<file path="src/rtl/pipe_hazard_ctrl_if.sv">
// ID-stage <-> hazard controller bundle.
// master = ID stage, slave = hazard controller.
interface pipe_hazard_ctrl_if #(
  parameter int RA_W  = 5,
  parameter int CNT_W = 16
);
  logic             id_valid;
  logic [RA_W-1:0]  id_rs;
  logic [RA_W-1:0]  id_rt;
  logic             id_use_rs;
  logic             id_use_rt;
  logic             id_wreg;
  logic             id_m2reg;
  logic [RA_W-1:0]  id_rn;
  logic             br_taken;
  logic             stall;
  logic             bubble;
  logic             flush;
  logic [1:0]       fwd_a;
  logic [1:0]       fwd_b;
  logic [CNT_W-1:0] stall_cnt;
  logic [CNT_W-1:0] flush_cnt;

  modport master (
    output id_valid, id_rs, id_rt,
    output id_use_rs, id_use_rt,
    output id_wreg, id_m2reg, id_rn,
    output br_taken,
    input  stall, bubble, flush,
    input  fwd_a, fwd_b,
    input  stall_cnt, flush_cnt
  );

  modport slave (
    input  id_valid, id_rs, id_rt,
    input  id_use_rs, id_use_rt,
    input  id_wreg, id_m2reg, id_rn,
    input  br_taken,
    output stall, bubble, flush,
    output fwd_a, fwd_b,
    output stall_cnt, flush_cnt
  );
endinterface

</file>
<file path="src/rtl/pipe_hazard_ctrl.sv">
// Hazard/forwarding controller with in-flight writer scoreboard,
// branch flush countdown and saturating stall/flush counters.
module pipe_hazard_ctrl #(
  parameter int RA_W       = 5,
  parameter int LOAD_LAT   = 1,
  parameter int FWD_EN     = 1,
  parameter int BR_PENALTY = 1,
  parameter int CNT_W      = 16
) (
  input logic               i_clk,
  input logic               i_rst,
  pipe_hazard_ctrl_if.slave hif
);
  localparam int L = LOAD_LAT;

  logic [L:0]           r_v;
  logic [L:0]           r_ld;
  logic [L:0][RA_W-1:0] r_rn;
  logic [1:0]           r_fdown;
  logic [CNT_W-1:0]     r_scnt;
  logic [CNT_W-1:0]     r_fcnt;

  logic       w_flush;
  logic       w_valid;
  logic       w_stall;
  logic       w_bubble;
  logic [2:0] w_la;
  logic [2:0] w_lb;

  // {stall, sel}; walk oldest to youngest so the youngest match wins.
  function automatic logic [2:0] f_lookup(
    input logic            use_r,
    input logic [RA_W-1:0] ra
  );
    logic [2:0] res;
    res = 3'b000;
    for (int i = L; i >= 0; i--) begin
      if (use_r && r_v[i] && r_rn[i] != '0 && r_rn[i] == ra) begin
        if (FWD_EN == 0)            res = 3'b100;
        else if (r_ld[i] && i == L) res = 3'b011;
        else if (r_ld[i])           res = 3'b100;
        else if (i == 0)            res = 3'b001;
        else if (i == 1)            res = 3'b010;
        else                        res = 3'b100;
      end
    end
    return res;
  endfunction

  always_comb begin
    w_flush  = (r_fdown != 2'd0);
    w_valid  = hif.id_valid & ~w_flush;
    w_la     = f_lookup(hif.id_use_rs, hif.id_rs);
    w_lb     = f_lookup(hif.id_use_rt, hif.id_rt);
    w_stall  = w_valid & (w_la[2] | w_lb[2]);
    w_bubble = w_stall | w_flush;
  end

  assign hif.stall     = w_stall;
  assign hif.bubble    = w_bubble;
  assign hif.flush     = w_flush;
  assign hif.fwd_a     = w_valid ? w_la[1:0] : 2'd0;
  assign hif.fwd_b     = w_valid ? w_lb[1:0] : 2'd0;
  assign hif.stall_cnt = r_scnt;
  assign hif.flush_cnt = r_fcnt;

  always_ff @(posedge i_clk) begin
    if (i_rst) begin
      r_v     <= '0;
      r_ld    <= '0;
      r_rn    <= '0;
      r_fdown <= '0;
      r_scnt  <= '0;
      r_fcnt  <= '0;
    end else begin
      r_v  <= {r_v[L-1:0],
               hif.id_valid & hif.id_wreg & ~w_bubble};
      r_ld <= {r_ld[L-1:0], hif.id_m2reg};
      r_rn <= {r_rn[L-1:0], hif.id_rn};
      if (hif.br_taken && !w_stall && !w_flush)
        r_fdown <= 2'(BR_PENALTY);
      else if (w_flush)
        r_fdown <= r_fdown - 2'd1;
      if (w_stall && r_scnt != '1)
        r_scnt <= r_scnt + CNT_W'(1);
      if (w_flush && r_fcnt != '1)
        r_fcnt <= r_fcnt + CNT_W'(1);
    end
  end
endmodule
</file>
<file path="src/flat_wrapper.sv">
// flat-port wrapper written by rule: the top's interface ports become plain ports
module pipe_hazard_ctrl_flat 
#(
  parameter int RA_W       = 5,
  parameter int LOAD_LAT   = 1,
  parameter int FWD_EN     = 1,
  parameter int BR_PENALTY = 1,
  parameter int CNT_W      = 16
)
  (i_clk, i_rst, hif_id_valid, hif_id_rs, hif_id_rt, hif_id_use_rs, hif_id_use_rt, hif_id_wreg, hif_id_m2reg, hif_id_rn, hif_br_taken, hif_stall, hif_bubble, hif_flush, hif_fwd_a, hif_fwd_b, hif_stall_cnt, hif_flush_cnt);
  pipe_hazard_ctrl_if #(.RA_W(RA_W), .CNT_W(CNT_W)) hif_i ();
  input logic i_clk;
  input logic i_rst;
  input wire logic [$bits(hif_i.id_valid)-1:0] hif_id_valid;
  input wire logic [$bits(hif_i.id_rs)-1:0] hif_id_rs;
  input wire logic [$bits(hif_i.id_rt)-1:0] hif_id_rt;
  input wire logic [$bits(hif_i.id_use_rs)-1:0] hif_id_use_rs;
  input wire logic [$bits(hif_i.id_use_rt)-1:0] hif_id_use_rt;
  input wire logic [$bits(hif_i.id_wreg)-1:0] hif_id_wreg;
  input wire logic [$bits(hif_i.id_m2reg)-1:0] hif_id_m2reg;
  input wire logic [$bits(hif_i.id_rn)-1:0] hif_id_rn;
  input wire logic [$bits(hif_i.br_taken)-1:0] hif_br_taken;
  output wire logic [$bits(hif_i.stall)-1:0] hif_stall;
  output wire logic [$bits(hif_i.bubble)-1:0] hif_bubble;
  output wire logic [$bits(hif_i.flush)-1:0] hif_flush;
  output wire logic [$bits(hif_i.fwd_a)-1:0] hif_fwd_a;
  output wire logic [$bits(hif_i.fwd_b)-1:0] hif_fwd_b;
  output wire logic [$bits(hif_i.stall_cnt)-1:0] hif_stall_cnt;
  output wire logic [$bits(hif_i.flush_cnt)-1:0] hif_flush_cnt;
  assign hif_i.id_valid = hif_id_valid;
  assign hif_i.id_rs = hif_id_rs;
  assign hif_i.id_rt = hif_id_rt;
  assign hif_i.id_use_rs = hif_id_use_rs;
  assign hif_i.id_use_rt = hif_id_use_rt;
  assign hif_i.id_wreg = hif_id_wreg;
  assign hif_i.id_m2reg = hif_id_m2reg;
  assign hif_i.id_rn = hif_id_rn;
  assign hif_i.br_taken = hif_br_taken;
  assign hif_stall = hif_i.stall;
  assign hif_bubble = hif_i.bubble;
  assign hif_flush = hif_i.flush;
  assign hif_fwd_a = hif_i.fwd_a;
  assign hif_fwd_b = hif_i.fwd_b;
  assign hif_stall_cnt = hif_i.stall_cnt;
  assign hif_flush_cnt = hif_i.flush_cnt;
  pipe_hazard_ctrl #(.RA_W(RA_W), .LOAD_LAT(LOAD_LAT), .FWD_EN(FWD_EN), .BR_PENALTY(BR_PENALTY), .CNT_W(CNT_W)) u_core (.i_clk(i_clk), .i_rst(i_rst), .hif(hif_i));
endmodule
</file>
<file path="config.mk">
export PLATFORM = asap7
export DESIGN_NAME = pipe_hazard_ctrl_flat
export DESIGN_NICKNAME = d
export VERILOG_FILES = /design/src/rtl/pipe_hazard_ctrl_if.sv /design/src/rtl/pipe_hazard_ctrl.sv /design/src/flat_wrapper.sv
export SDC_FILE = /design/constraint.sdc
export NUM_CORES = 1
export LEC_CHECK = 0
export BUFFER_PORTS_ARGS = -buffer_cell BUFx2_ASAP7_75t_R
export CORE_MARGIN = 1
export CORE_UTILIZATION = 45
export CORNER = BC
export DETAILED_ROUTE_END_ITERATION = 6
export GPL_TIMING_DRIVEN = 0
export PLACE_DENSITY = 0.72
export SYNTH_ARGS = -nofsm -noshare
export SYNTH_HDL_FRONTEND = slang
export SYNTH_SLANG_ARGS = --single-unit
export TNS_END_PERCENT = 10
</file>
<file path="constraint.sdc">
# times in ps, capacitances in fF
create_clock -name i_clk -period 200 [get_ports i_clk]
set_clock_uncertainty 5 [all_clocks]
set_input_delay 40 -clock i_clk [delete_from_list [all_inputs] [get_ports i_clk]]
set_output_delay 40 -clock i_clk [all_outputs]
set_load 5 [all_outputs]
</file>
<file path="asap7_excerpts/config.mk">
# Some lines of asap7/config.mk
# A value set with ?= is a default, which the design's own settings replace.
export DONT_USE_CELLS          = *x1p*_ASAP7* *xp*_ASAP7*
export DONT_USE_CELLS          += SDF* ICG*
export PLACE_DENSITY ?= 0.60
export MIN_ROUTING_LAYER       ?= M2
export MIN_CLK_ROUTING_LAYER   ?= M4
export MAX_ROUTING_LAYER       ?= M7
</file>
<file path="asap7_excerpts/tech.lef">
# Some lines of asap7/lef/asap7_tech_1x_201209.lef
LAYER M1
  TYPE ROUTING ;
  DIRECTION VERTICAL ;
  PITCH 0.036 ;
  WIDTH 0.018 ;
END M1
LAYER M2
  TYPE ROUTING ;
  DIRECTION HORIZONTAL ;
  WIDTH 0.018 ;
  PITCH 0.045 0.036 ;
END M2
LAYER M3
  TYPE ROUTING ;
  DIRECTION VERTICAL ;
  PITCH 0.036 ;
  WIDTH 0.018 ;
END M3
LAYER M4
  TYPE ROUTING ;
  DIRECTION HORIZONTAL ;
  PITCH 0.048 ;
  WIDTH 0.024 ;
END M4
LAYER M5
  TYPE ROUTING ;
  DIRECTION VERTICAL ;
  PITCH 0.048 ;
  WIDTH 0.024 ;
END M5
LAYER M6
  TYPE ROUTING ;
  DIRECTION HORIZONTAL ;
  PITCH 0.064 ;
  WIDTH 0.032 ;
END M6
LAYER M7
  TYPE ROUTING ;
  DIRECTION VERTICAL ;
  PITCH 0.064 ;
  WIDTH 0.032 ;
  TYPE ROUTING ;
  DIRECTION VERTICAL ;
END M7
# Some lines of asap7/lef/asap7sc7p5t_28_R_1x_220121a.lef
SITE asap7sc7p5t
  CLASS CORE ;
  SIZE 0.054 BY 0.270 ;
END asap7sc7p5t
</file>
<file path="asap7_excerpts/setRC.tcl">
# Some lines of asap7/setRC.tcl
# kohm/um and fF/um, for estimates until the routed wires are extracted.
set_layer_rc -layer M2 -resistance 4.62311E-02 -capacitance 1.84542E-01
set_layer_rc -layer M3 -resistance 3.63251E-02 -capacitance 1.53955E-01
set_layer_rc -layer M4 -resistance 2.03083E-02 -capacitance 1.89434E-01
set_layer_rc -layer M5 -resistance 1.93005E-02 -capacitance 1.71593E-01
set_layer_rc -layer M6 -resistance 1.18619E-02 -capacitance 1.76146E-01
set_layer_rc -layer M7 -resistance 1.25311E-02 -capacitance 1.47030E-01
set_wire_rc -signal -resistance 3.23151E-02 -capacitance 1.73323E-01
set_wire_rc -clock -resistance 5.13971E-02 -capacitance 1.44549E-01
</file>
<file path="asap7_excerpts/cells.lib">
/* An excerpt, not the whole library; the values are those that the flow read. Cells: for some kinds
   of gate, the type with the most total area after synthesis of the first run. Some cells of the
   worst setup path after layout of the first run are included. Delay tables are given for some arcs
   of that path, cut to the rows and columns near its slews and loads. Of an arc's conditions, only
   those that set its delay on the path are kept. All files have the units and conditions of the
   first. Other cells, attributes and tables are omitted. */
/* asap7/lib/NLDM/asap7sc7p5t_AO_RVT_FF_nldm_211120.lib.gz */
library (asap7sc7p5t_AO_RVT_FF_nldm_211120) {
  delay_model : table_lookup;
  capacitive_load_unit (1,ff);
  leakage_power_unit : "1pW";
  time_unit : "1ps";
  voltage_unit : "1V";
  nom_temperature : 0;
  nom_voltage : 0.77;
  operating_conditions (PVT_0P77V_0C) {
    process : 1;
    temperature : 0;
    voltage : 0.77;
  }
  lu_table_template (delay_template_7x7_x1) {
    variable_1 : input_net_transition;
    variable_2 : total_output_net_capacitance;
  }
  cell (AO32x2_ASAP7_75t_R) {
    area : 0.13122;
    pin (Y) {
      direction : output;
      function : "(A1 * A2 * A3) + (B1 * B2)";
      max_capacitance : 92.16;
      timing () {
        related_pin : "B1";
        timing_sense : positive_unate;
        timing_type : combinational;
        when : "(A1 * A2 * !A3 * B2)";
        cell_fall (delay_template_7x7_x1) {
          index_1 ("5, 10");
          index_2 ("1.44, 2.88, 5.76");
          values ( \
            "25.5169, 28.3927, 33.0007", \
            "26.8453, 29.7192, 34.3312" \
          );
        }
      }
    }
    pin (A1) {
      direction : input;
      capacitance : 0.561922;
    }
    pin (A2) {
      direction : input;
      capacitance : 0.469544;
    }
    pin (A3) {
      direction : input;
      capacitance : 0.517215;
    }
    pin (B1) {
      direction : input;
      capacitance : 0.487359;
    }
    pin (B2) {
      direction : input;
      capacitance : 0.443631;
    }
  }
}
/* asap7/lib/NLDM/asap7sc7p5t_INVBUF_RVT_FF_nldm_220122.lib.gz */
library (asap7sc7p5t_INVBUF_RVT_FF_nldm_211120) {
  lu_table_template (delay_template_7x7_x1) {
    variable_1 : input_net_transition;
    variable_2 : total_output_net_capacitance;
  }
  cell (BUFx6f_ASAP7_75t_R) {
    area : 0.1458;
    pin (Y) {
      direction : output;
      function : "A";
      max_capacitance : 184.32;
      timing () {
        related_pin : "A";
        timing_sense : positive_unate;
        timing_type : combinational;
        cell_fall (delay_template_7x7_x1) {
          index_1 ("10, 20");
          index_2 ("2.88, 5.76");
          values ( \
            "13.3651, 14.9841", \
            "16.4406, 18.0847" \
          );
        }
      }
    }
    pin (A) {
      direction : input;
      capacitance : 1.33316;
    }
  }
  cell (INVx1_ASAP7_75t_R) {
    area : 0.04374;
    leakage_power () {
      value : 32.6162;
    }
    pin (Y) {
      direction : output;
      function : "!A";
      max_capacitance : 46.08;
    }
    pin (A) {
      direction : input;
      capacitance : 0.683716;
    }
  }
}
/* asap7/lib/NLDM/asap7sc7p5t_SIMPLE_RVT_FF_nldm_211120.lib.gz */
library (asap7sc7p5t_SIMPLE_RVT_FF_nldm_250407) {
  lu_table_template (delay_template_7x7) {
    variable_1 : input_net_transition;
    variable_2 : total_output_net_capacitance;
  }
  cell (AND5x2_ASAP7_75t_R) {
    area : 0.2916;
    pin (Y) {
      direction : output;
      function : "(A * B * C * D * E)";
      max_capacitance : 368.64;
      timing () {
        related_pin : "A";
        timing_sense : positive_unate;
        timing_type : combinational;
        cell_fall (delay_template_7x7) {
          index_1 ("20, 40");
          index_2 ("5.76, 11.52");
          values ( \
            "25.2219, 32.1939", \
            "30.2858, 37.3392" \
          );
        }
      }
    }
    pin (A) {
      direction : input;
      capacitance : 1.08663;
    }
    pin (B) {
      direction : input;
      capacitance : 1.0386;
    }
    pin (C) {
      direction : input;
      capacitance : 1.07039;
    }
    pin (D) {
      direction : input;
      capacitance : 1.03709;
    }
    pin (E) {
      direction : input;
      capacitance : 1.02537;
    }
  }
  cell (OR3x1_ASAP7_75t_R) {
    area : 0.08748;
    pin (Y) {
      direction : output;
      function : "(A) + (B) + (C)";
      max_capacitance : 46.08;
      timing () {
        related_pin : "A";
        timing_sense : positive_unate;
        timing_type : combinational;
        cell_fall (delay_template_7x7) {
          index_1 ("5, 10, 20");
          index_2 ("2.88, 5.76, 11.52");
          values ( \
            "24.8166, 32.2026, 45.8747", \
            "26.045, 33.4353, 47.1098", \
            "28.8915, 36.2849, 49.9621" \
          );
        }
      }
    }
    pin (A) {
      direction : input;
      capacitance : 0.653695;
    }
    pin (B) {
      direction : input;
      capacitance : 0.613187;
    }
    pin (C) {
      direction : input;
      capacitance : 0.646268;
    }
  }
  cell (OR4x1_ASAP7_75t_R) {
    area : 0.10206;
    pin (Y) {
      direction : output;
      function : "(A) + (B) + (C) + (D)";
      max_capacitance : 46.08;
      timing () {
        related_pin : "A";
        timing_sense : positive_unate;
        timing_type : combinational;
        cell_fall (delay_template_7x7) {
          index_1 ("5, 10");
          index_2 ("0.72, 1.44, 2.88");
          values ( \
            "21.6998, 24.5747, 29.284", \
            "22.7491, 25.6279, 30.3266" \
          );
        }
      }
    }
    pin (A) {
      direction : input;
      capacitance : 0.65693;
    }
    pin (B) {
      direction : input;
      capacitance : 0.613645;
    }
    pin (C) {
      direction : input;
      capacitance : 0.612334;
    }
    pin (D) {
      direction : input;
      capacitance : 0.630443;
    }
  }
  cell (XNOR2x2_ASAP7_75t_R) {
    area : 0.16038;
    pin (Y) {
      direction : output;
      function : "(A * B) + (!A * !B)";
      max_capacitance : 92.16;
      timing () {
        related_pin : "B";
        timing_sense : negative_unate;
        timing_type : combinational;
        when : "!A";
        cell_fall (delay_template_7x7) {
          index_1 ("20, 40");
          index_2 ("1.44, 2.88");
          values ( \
            "27.6704, 30.2613", \
            "30.3133, 32.8804" \
          );
        }
      }
    }
    pin (A) {
      direction : input;
      capacitance : 1.08224;
    }
    pin (B) {
      direction : input;
      capacitance : 1.01434;
    }
  }
  cell (XOR2x2_ASAP7_75t_R) {
    area : 0.16038;
    cell_leakage_power : 157.72;
    leakage_power () {
      value : 157.72;
    }
    pin (Y) {
      direction : output;
      function : "(A * !B) + (!A * B)";
      max_capacitance : 92.16;
    }
    pin (A) {
      direction : input;
      capacitance : 0.995826;
    }
    pin (B) {
      direction : input;
      capacitance : 1.08174;
    }
  }
}
/* asap7/lib/NLDM/asap7sc7p5t_SEQ_RVT_FF_nldm_220123.lib */
library (asap7sc7p5t_SEQ_RVT_FF_nldm_220123) {
  lu_table_template (delay_template_7x7) {
    variable_1 : input_net_transition;
    variable_2 : total_output_net_capacitance;
  }
  cell (DFFHQNx1_ASAP7_75t_R) {
    area : 0.2916;
    leakage_power () {
      value : 150.698;
    }
    pin (QN) {
      direction : output;
      function : "IQN";
      max_capacitance : 46.08;
    }
    pin (CLK) {
      direction : input;
      capacitance : 0.52201;
    }
    pin (D) {
      direction : input;
      capacitance : 0.62135;
    }
    ff (IQN,IQNN) {
      clocked_on : "CLK";
      next_state : "!D";
    }
  }
  cell (DFFHQNx2_ASAP7_75t_R) {
    area : 0.30618;
    pin (QN) {
      direction : output;
      function : "IQN";
      max_capacitance : 92.16;
      timing () {
        related_pin : "CLK";
        timing_sense : non_unate;
        timing_type : rising_edge;
        cell_rise (delay_template_7x7) {
          index_1 ("20, 40");
          index_2 ("1.44, 2.88, 5.76, 11.52");
          values ( \
            "43.5267, 47.3786, 53.5183, 63.422", \
            "47.2823, 51.1412, 57.2802, 67.1841" \
          );
        }
      }
    }
    pin (CLK) {
      direction : input;
      capacitance : 0.521959;
    }
    pin (D) {
      direction : input;
      capacitance : 0.621553;
    }
    ff (IQN,IQNN) {
      clocked_on : "CLK";
      next_state : "!D";
    }
  }
}
</file>
After elaboration in Yosys (flattened, before gate mapping)
Index checks and enable logic that the tools add are counted.

storage, ports and cells
  flip-flop bits (word level) = 48
  input port bits = 23
  output and inout bits = 39
  logic and storage cells = 58

operators by class
  $add $sub $neg = 3
  eq/ne operators = 6
  muxes and demuxes = 10
  bitwise gates (word level) = 8
  reductions and logical operators = 23

operator list
  kind                   number
  $add 16x1->16 const B  2
  $ne 16x16->1 const B   2
  $eq 5x5->1             4
  $logic_and 1x1->1      16
  $mux 3                 4
  $reduce_bool 5->1      2
  $mux 2                 3
  $and 1x1->1            4
  $reduce_bool 2->1      2
  $mux 1                 3
  $logic_not 1->1        2
  $not 1->1              2
  $or 1x1->1             2
  $reduce_or 2->1        1
  $sub 2x1->2 const B    1

Longest topological paths before layout
Gate-level depths: netlist of the first run.

  word-level depth = 11
  depth in mapped cells = 8
  gate-level depth less buffers = 6

Least setup slack after synthesis of the first run
No wires, ideal clock.

  kind = register -> output
  start = register u_core.r_rn[2] (netlist bit)
  end = output hif_fwd_b[0]
  arrival time = 198.7 ps
  slack = -43.7 ps
  stages on the path, launching flop included = 6
  buffers on the path = 0
  path through = DFFHQNx1 XNOR2x2 OR4x1 OR3x1 AND5x1 AO32x1

on the way
  word-level cells in the longest chain between the ends = 5
  elaborated cells between the ends (all ways) = 6
  classes of those cells = eq/ne (1); mux (2); reduce/logical (3)

RTL lines
  what                    RTL line                text
  start, declared         pipe_hazard_ctrl.sv:18  logic [L:0][RA_W-1:0] r_rn;
  start signal, assigned  pipe_hazard_ctrl.sv:79  r_rn <= {r_rn[L-1:0], hif.id_rn};
  $reduce_bool 5->1       pipe_hazard_ctrl.sv:38  if (use_r && r_v[i] && r_rn[i] != '0 && r_rn[i] == ra) begin
  $logic_and 1x1->1       pipe_hazard_ctrl.sv:38
  $logic_and 1x1->1 (*)   pipe_hazard_ctrl.sv:38
  $mux 3 (*)              pipe_hazard_ctrl.sv:38
  $mux 2 (*)              pipe_hazard_ctrl.sv:63  assign hif.fwd_b = w_valid ? w_lb[1:0] : 2'd0;
  end, declared           flat_wrapper.sv:27      output wire logic [$bits(hif_i.fwd_b)-1:0] hif_fwd_b;

Every way passes the cells marked *; elsewhere a longest branch is shown, timed or not.

Worst setup path in the final report of the first run
  start = register u_core.r_rn[4] (netlist bit)
  end = output hif_fwd_b[0]

Same word-level chain as after synthesis.

The excerpt's cells in the synthesized netlist of the first run
instances and area
  cell                           number  area of all instances (sq um)
  DFFHQNx1                       48      13.997
  XOR2x2                         13      2.085
  INVx1                          44      1.925
  OR4x1                          18      1.837
  OR3x1                          18      1.575
  XNOR2x2                        8       1.283
  BUFx6f                         4       0.583
  AND5x2                         1       0.292
  types not in the excerpt (22)  129     12.932
  all cells                      283     36.508

Slew, load and delay along the final worst setup path of the first run
Loads are pin plus wire capacitance. Wire resistance can move a delay away from a plain table lookup.

start of the path
  kind = register -> output
  launch clock arrival = 41.0 ps

arcs
  cell      timing arc  transitions   wire delay to the input (ps)  input transition (ps)  fanout  load capacitance (fF)  cell delay (ps)
  DFFHQNx2  CLK to QN   rise to rise  0.0                           32.0                   4       3.93                   51.7
  XNOR2x2   B to Y      rise to fall  0.3                           23.9                   1       0.77                   27.0
  OR4x1     A to Y      fall to fall  0.1                           6.8                    2       1.97                   26.6
  OR3x1     A to Y      fall to fall  0.3                           16.9                   3       2.96                   28.0
  AND5x2    A to Y      fall to fall  0.4                           20.0                   2       1.72                   20.3
  AO32x2    B1 to Y     fall to fall  0.3                           9.0                    1       1.58                   26.8
  BUFx6f    A to Y      fall to fall  0.2                           10.8                   1       5.17                   14.6

end of the path
  arrival time = 238.1 ps
  data required time = 155.0 ps
  slack = -83.1 ps

==> results of run 1 <==
==> area by class of cell <==
cell class / count / area share (%)
clock buffers: 8 / 2.11
repair buffers: 85 / 14.5
multi-input cells: 181 / 43.0
plain buffers: 10 / 2.36
inverters: 44 / 4.12
flip-flops and latches: 48 / 29.8
well taps: 66 / 4.09
==> metal layers <==
metal	vias up	global-route usage [%]	part of all wire, %
M4	32	3.30	8.7
M7	-	0	0
M6	0	0	0
M1	1144	-	-
M2	1422	14.6	39
M5	0	1.79	2.9
M3	124	13.5	49
==> Yosys cell counts <==
cell	n
OR2x2	10
AND3x2	10
OR4x2	1
OA21x2	1
BUFx2	6
NOR2x1	11
XOR2x2	13
AO21x1	10
XNOR2x2	8
OR5x1	7
AND4x1	5
NOR3x1	2
OA211x2	1
DFFHQNx1	48
NAND2x1	17
AND5x1	3
AO21x2	1
NOR3x2	1
OAI21x1	4
OR3x1	18
INVx1	44
AO32x1	2
AOI211x1	2
OR4x1	18
BUFx6f	4
AO31x2	2
AND2x2	10
AND5x2	1
AND3x1	18
AOI21x1	5
==> worst reg2reg max path, stage by stage (launching register included) <==
cell      delay, ps
DFFHQNx2         53
BUFx3            18
XOR2x2           23
AND4x1           24
NAND2x1          12
BUFx3            16
BUFx3            12
AOI211x1         22
BUFx6f           22
AO21x1           16
AND3x2           19
==> power by group through the flow <==
| stage | registers (uW) | logic (uW) | clock network (uW) |
|---|---|---|---|
| after global routing | 372 | 86.1 | 251 |
| after CTS | 372 | 79.3 | 240 |
| after floorplan | 385 | 51.5 | 0 |
| after global placement | 386 | 69.5 | 0 |
| after detailed placement | 386 | 69.7 | 0 |
| final | 372 | 82.8 | 239 |
==> worst max path at each step <==
stage                   start           end  slack [ps]
4_1_cts        u_core.r_rn[4]  hif_fwd_b[0]         -81
5_1_grt        u_core.r_rn[4]  hif_fwd_b[0]         -90
6_report       u_core.r_rn[4]  hif_fwd_b[0]         -83
3_5_place_dp     hif_id_rt[4]    hif_bubble         -61
3_3_place_gp     hif_id_rt[4]    hif_bubble         -60
2_1_floorplan  u_core.r_rn[3]  hif_fwd_b[0]         -34
==> flip-flops by register name, indices dropped and copies added (netlist names) <==
register / count
u_core.hif.flush_cnt: 16
u_core.hif.stall_cnt: 16
u_core.r_fdown: 2
u_core.r_ld: 2
u_core.r_rn: 10
u_core.r_v: 2
==> logic make-up (layout without fill, tap and decap cells) <==
logic type,count (synthesis),in the layout,share of synthesized area [%]
and+or+nand+nor,132,132,35.3
buffers and inverters,54,147,8.07
DFF,48,48,38.3
AOI/OAI and AO/OA,28,28,9.03
xor gates and xnor gates,21,21,9.23
==> timing repair <==
item,4_1_cts,5_1_grt
pin swaps,39,9
hold buffers,1,6
endpoints found under the hold margin,1,6
endpoints found under the setup margin,40,40
setup buffers,15,2
resized for setup,19,4
==> metrics by stage <==
step | power, uW | setup TNS (ps) | worst slack [ps]
after floorplan | 437 | -689 | -34.1
after global placement | 456 | -1225 | -60.0
after detailed placement | 456 | -1238 | -60.6
after CTS | 691 | -1193 | -80.7
after global routing | 710 | -1589 | -90.3
final | 693 | -1302 | -83.1
==> out/summary.txt, run 1 <==
Outcome - complete, but fails checks
Maximum root-to-sink buffer count - 2
Peak VDD IR - 6.03 mV
Via count - 2722
Reg area - 14.0 sq um
Final ANT Viol Nets - 0
CTS buffer count - 5
Antenna cells - 0
Commonest non-fill, non-tap cell in the layout - BUFx2
Finished Cell Area - 47.0 sq um
Worst-Skew Late Latency - 43 ps
RSZ-0062 raised after global routing - true
Vias/cell - 6.16
Syn nets - 306
Critical Path Max Stage Delay - 52 ps
Area delta synth->final - 28.9%
Clk pwr share - 34.5%
Nets@finish - 398
# DRC - 0
Period utilisation layout - 142%
Yosys top cell by area - DFFHQNx1
Layout cell share with drive strength beyond 1 - 45.5%
Reg power frac - 53.6%
Worst Hold Path EP - u_core.r_fdown[1]
Hold Path Origin - i_rst
MaxCap Viol Count - 0
Worst min path class - in2reg
Setup WS post-layout - -83.1 ps
R2r setup slk - -49 ps
NetSw - 161 uW
Sink Count - 48
I/O pin count - 62
Seq/Total Area, Yosys - 38.3%
Failing checks - setup timing
Std cell rows - 33
Reg2reg path depth - 10
YS warnings - 1
CTS Root Cell - BUFx2
Die area - 121 sq um
Crit-path max FO - 4
Final Non-Filler Cells - 442
Area after DPL - 43.3 sq um
Vias in the first global route - 2574
Routability-driven placement congestion ratio - 0.541
M3 routed WL - 330 um
Largest net degree at the start of global routing - 15
Hold Path Depth - 3
M2 WL - 267 um
Leakage - 0.0319 uW
Synthesized instance count - 283
Top-area cell type share of the netlist area - 38.3%
Ranking of synthesized cells by area - DFFHQNx1 38%, XOR2x2 5.7%, INVx1 5.3%
Placed cells - 410
Critical path cell sequence - XNOR2x2 > OR4x1 > OR3x1 > AND5x2 > AO32x2 > BUFx6f
Max transition margin - 83.0%
Most frequent cells in the layout - 72 x BUFx2, 46 x DFFHQNx1, 43 x INVx1
R2r endpoint - u_core.hif.stall_cnt[7]
Synthesized cell area - 36.5 sq um
Cell depth of the worst setup path - 6
FMAX - 3.53 GHz
Critical Path Start Type - flip-flop
Class of the most critical setup path - reg2out
WL final - 678 um
WL per Instance - 1.53 um
Worst EP arrival - 238 ps
H-tree levels - 2
Initial core utilization - 45.7%
Req. time, crit path - 155 ps
DRT iter0 DRCs - 30
Buffer and inverter count on the worst path - 1
DPL Wire Length - 522 um
CTS tree - built
Yosys cell types - 30
Multi-input gate area - 20.2 sq um
Final Core Density - 58.9%
GRT overflow - 0
Worst reg2reg startpoint - u_core.r_rn[4]
Combinational power share - 11.9%
Die height - 11.0 um
Filler cells - 451
Fin. max-slew vios - 0
Least-Margin Pin Slew - 54.5 ps
Cell Int Power - 533 uW
Sw Share - 23.2%
First-pass DRT Iterations - 3
M4 WL - 59 um
Clock slew at reported path FFs - 32 ps
Core area - 79.9 sq um
Crit-path slowest cell - DFFHQNx2
PortBufs - 61
Hold slack - 8.73 ps
Period minus WS final - 283 ps
Overall routing resource usage - 6.83%
Critical Path End Type - output pin
Critical path's top delay family - simple AND/OR/NAND/NOR gates
Final setup fails - 38
First-pass GRT wire length - 1100 um
Die Wd - 11.0 um
Cell Pwr Density - 14700 nW/um^2
Hold Fails Final Rpt - 0
Synth Area per Inst - 0.129 sq um
FF+latch count, synth - 48
(Power assumes the default switching activity.)
==> run 2, diff against run 1 <==
Settings changed: ABC_AREA set to 1, CAP_MARGIN set to 20, PLACE_DENSITY 0.72 to 0.7.
==> run 2 against run 1 <==
Against the previous run:
- the flow still finishes with violations (setup timing)
- non-clock buffer count is 9 lower
- die area is 23% higher
- worst hold slack better by 0.66 ps
- cell count is 18% higher
- synthesized area is 29% higher
- clock-buffer cell count is 1 lower
- first-iteration DRC count is 13% higher
- global-route usage hardly changed
- fmax is 12% higher
- core utilization is 3.7 points lower
- critical endpoint is now hif_fwd_a[0]
- largest cell class unchanged
==> out/summary.txt, run 2 <==
WL final - 813 um
Worst min path class - in2reg
Req. time, crit path - 155 ps
Final setup fails - 37
Seq/Total Area, Yosys - 29.8%
Ranking of synthesized cells by area - DFFHQNx1 30%, NAND2x1 9.3%, XOR2x2 8.5%
Hold Fails Final Rpt - 0
GRT overflow - 0
Largest net degree at the start of global routing - 15
Count leader, synth - NAND2x1
Syn nets - 387
Top-area cell type share of the netlist area - 29.8%
FF+latch count, synth - 48
Crit-path max FO - 3
Least-Margin Pin Slew - 94.1 ps
Setup WS post-layout - -53.1 ps
Failing checks - setup timing
Critical Path Start Type - flip-flop
Die height - 12.2 um
DRT iter0 DRCs - 34
RSZ-0062 raised after global routing - true
WL per Instance - 1.56 um
Sink Count - 48
Filler cells - 554
Max transition margin - 70.6%
M3 routed WL - 401 um
Antenna cells - 0
Worst EP arrival - 208 ps
Ys async rst share - 0%
Class of the most critical setup path - reg2out
Outcome - complete, but fails checks
First-pass GRT wire length - 1330 um
Final ANT Viol Nets - 0
Total Power - 707 uW
Worst-Skew Late Latency - 43 ps
MaxCap Viol Count - 0
Die Wd - 12.2 um
Maximum root-to-sink buffer count - 2
Overall routing resource usage - 6.79%
Core area - 101 sq um
Most frequent cells in the layout - 73 x BUFx2, 48 x NAND2x1, 45 x DFFHQNx1
H-tree levels - 2
Initial core utilization - 46.3%
I/O pin count - 62
Die area - 149 sq um
Clock slew at reported path FFs - 36 ps
Routability-driven placement congestion ratio - 0.511
Std cell rows - 37
Synth Area per Inst - 0.129 sq um
Crit-path slowest cell - DFFHQNx1
Critical Path Max Stage Delay - 50 ps
Critical Path End Type - output pin
Peak VDD IR - 4.29 mV
Via count - 3094
CTS Root Cell - BUFx2
PortBufs - 60
Synth cell count leaders - 50 x NAND2x1, 48 x DFFHQNx1, 45 x INVx1
Yosys top cell by area - DFFHQNx1
Area delta synth->final - 19.1%
CP most frequent cell - NAND2x2
M4 WL - 57 um
Cell Pwr Density - 12600 nW/um^2
FMAX - 3.95 GHz
Layout cell share with drive strength beyond 1 - 40.7%
CTS tree - built
M2 WL - 324 um
Leakage - 0.0360 uW
Vias in the first global route - 3042
DPL Wire Length - 663 um
Synthesized instance count - 364
# DRC - 0
Critical path cell sequence - INVx1 > NAND2x1 > NOR2x1 > AND2x4 > NAND2x2 > INVx2 > NAND2x2 > OR2x6 > OAI21x1 > BUFx3
Most used DFF post-synth - DFFHQNx1
Synthesized cell area - 47.0 sq um
Finished Cell Area - 56.0 sq um
Area after DPL - 53.8 sq um
Period utilisation layout - 127%
Yosys cell types - 36
Vias/cell - 5.94
YS warnings - 1
Fin. max-slew vios - 0
Post-Place Setup Slack - -30.6 ps
Commonest non-fill, non-tap cell in the layout - BUFx2
CTS buffer count - 5
Period minus WS final - 253 ps
First-pass DRT Iterations - 2
Nets@finish - 469
-- run 2: changes by cell type in the layout (fill, tap and decap cells not counted), moves of 10 or more --
cell     change
AND3x1      -13
AND3x2      -10
AOI21x1     +24
INVx2       +11
NAND2x1     +32
NOR2x1      +32
OAI21x1     +19
OR3x1       -17
OR4x1       -17
XOR2x2      +12
-- run 2: stage by stage --
stage	cells	TNS, ps	util, %	hold WS (ps)
floorplan	364	-286	-	30.4
global placement	498	-642	53.0	31.3
detailed placement	498	-688	53.0	31.7
CTS	514	-878	54.6	0.523
global route	521	-1195	55.2	7.01
finish	521	-836	55.2	9.39
-- run 2: final timing paths --
check | end | startpoint | slack, ps | cells past startpoint
worst min register to register | u_core.hif.stall_cnt[15] | u_core.hif.stall_cnt[15] | 33 | 1
worst max register to register | u_core.hif.stall_cnt[10] | u_core.hif.stall_cnt[0] | -29 | 10
worst min-delay path | u_core.r_fdown[0] | hif_br_taken | 9 | 3
worst max-delay path | hif_fwd_a[0] | u_core.r_v[0] | -53 | 10
-- run 2: cells by family (layout without fill, tap and decap cells) --
| family | count (synthesis) | after routing | synth area share, % |
|---|---|---|---|
| buffers and inverters | 66 | 149 | 8.10 |
| AND/OR/NAND/NOR | 156 | 156 | 35.4 |
| flip-flops | 48 | 48 | 29.8 |
| AO/OA/AOI/OAI | 64 | 64 | 16.4 |
| XOR/XNOR | 30 | 30 | 10.2 |
-- run 2: layout make-up --
class	instances	area (sq um)	area share, %
well taps	74	2.16	3.85
clock inverters	1	0.0729	0.130
flip-flops and latches	48	14.0	25.1
repair buffers	75	5.73	10.2
plain buffers	11	1.28	2.29
inverters	55	2.61	4.66
multi-input cells	250	29.4	52.6
clock buffers	7	0.671	1.20
-- run 2: worst max-delay path: cells and delay by family, from the launching register on --
family	cells	cell delay, ps
flip-flops	1	50
AO/OA/AOI/OAI	1	7
AND/OR/NAND/NOR	6	72
buffers and inverters	3	35
-- run 2: power by group --
group / internal, uW / leakage, uW / total (uW) / switching [uW]
Combinational: 58.2 / 0.0275 / 129 / 70.4
Clock: 77.6 / 0.000538 / 200 / 123
Sequential: 369 / 0.00798 / 378 / 9.68
-- run 2: routing by layer --
metal	GRT usage (%)	part of all wire, %	vias up
M1	-	-	1299
M2	15.2	40	1659
M3	13.7	49	101
M4	2.11	7.0	35
M5	2.05	3.7	0
M6	0	0	0
M7	0	0	-
-- run 2: what timing repair did --
item	4_1_cts	5_1_grt
setup buffers	8	0
setup endpoints to repair	38	39
pin swaps	16	0
gates resized for setup	7	3
endpoints found under the hold margin	0	7
hold buffers	0	7
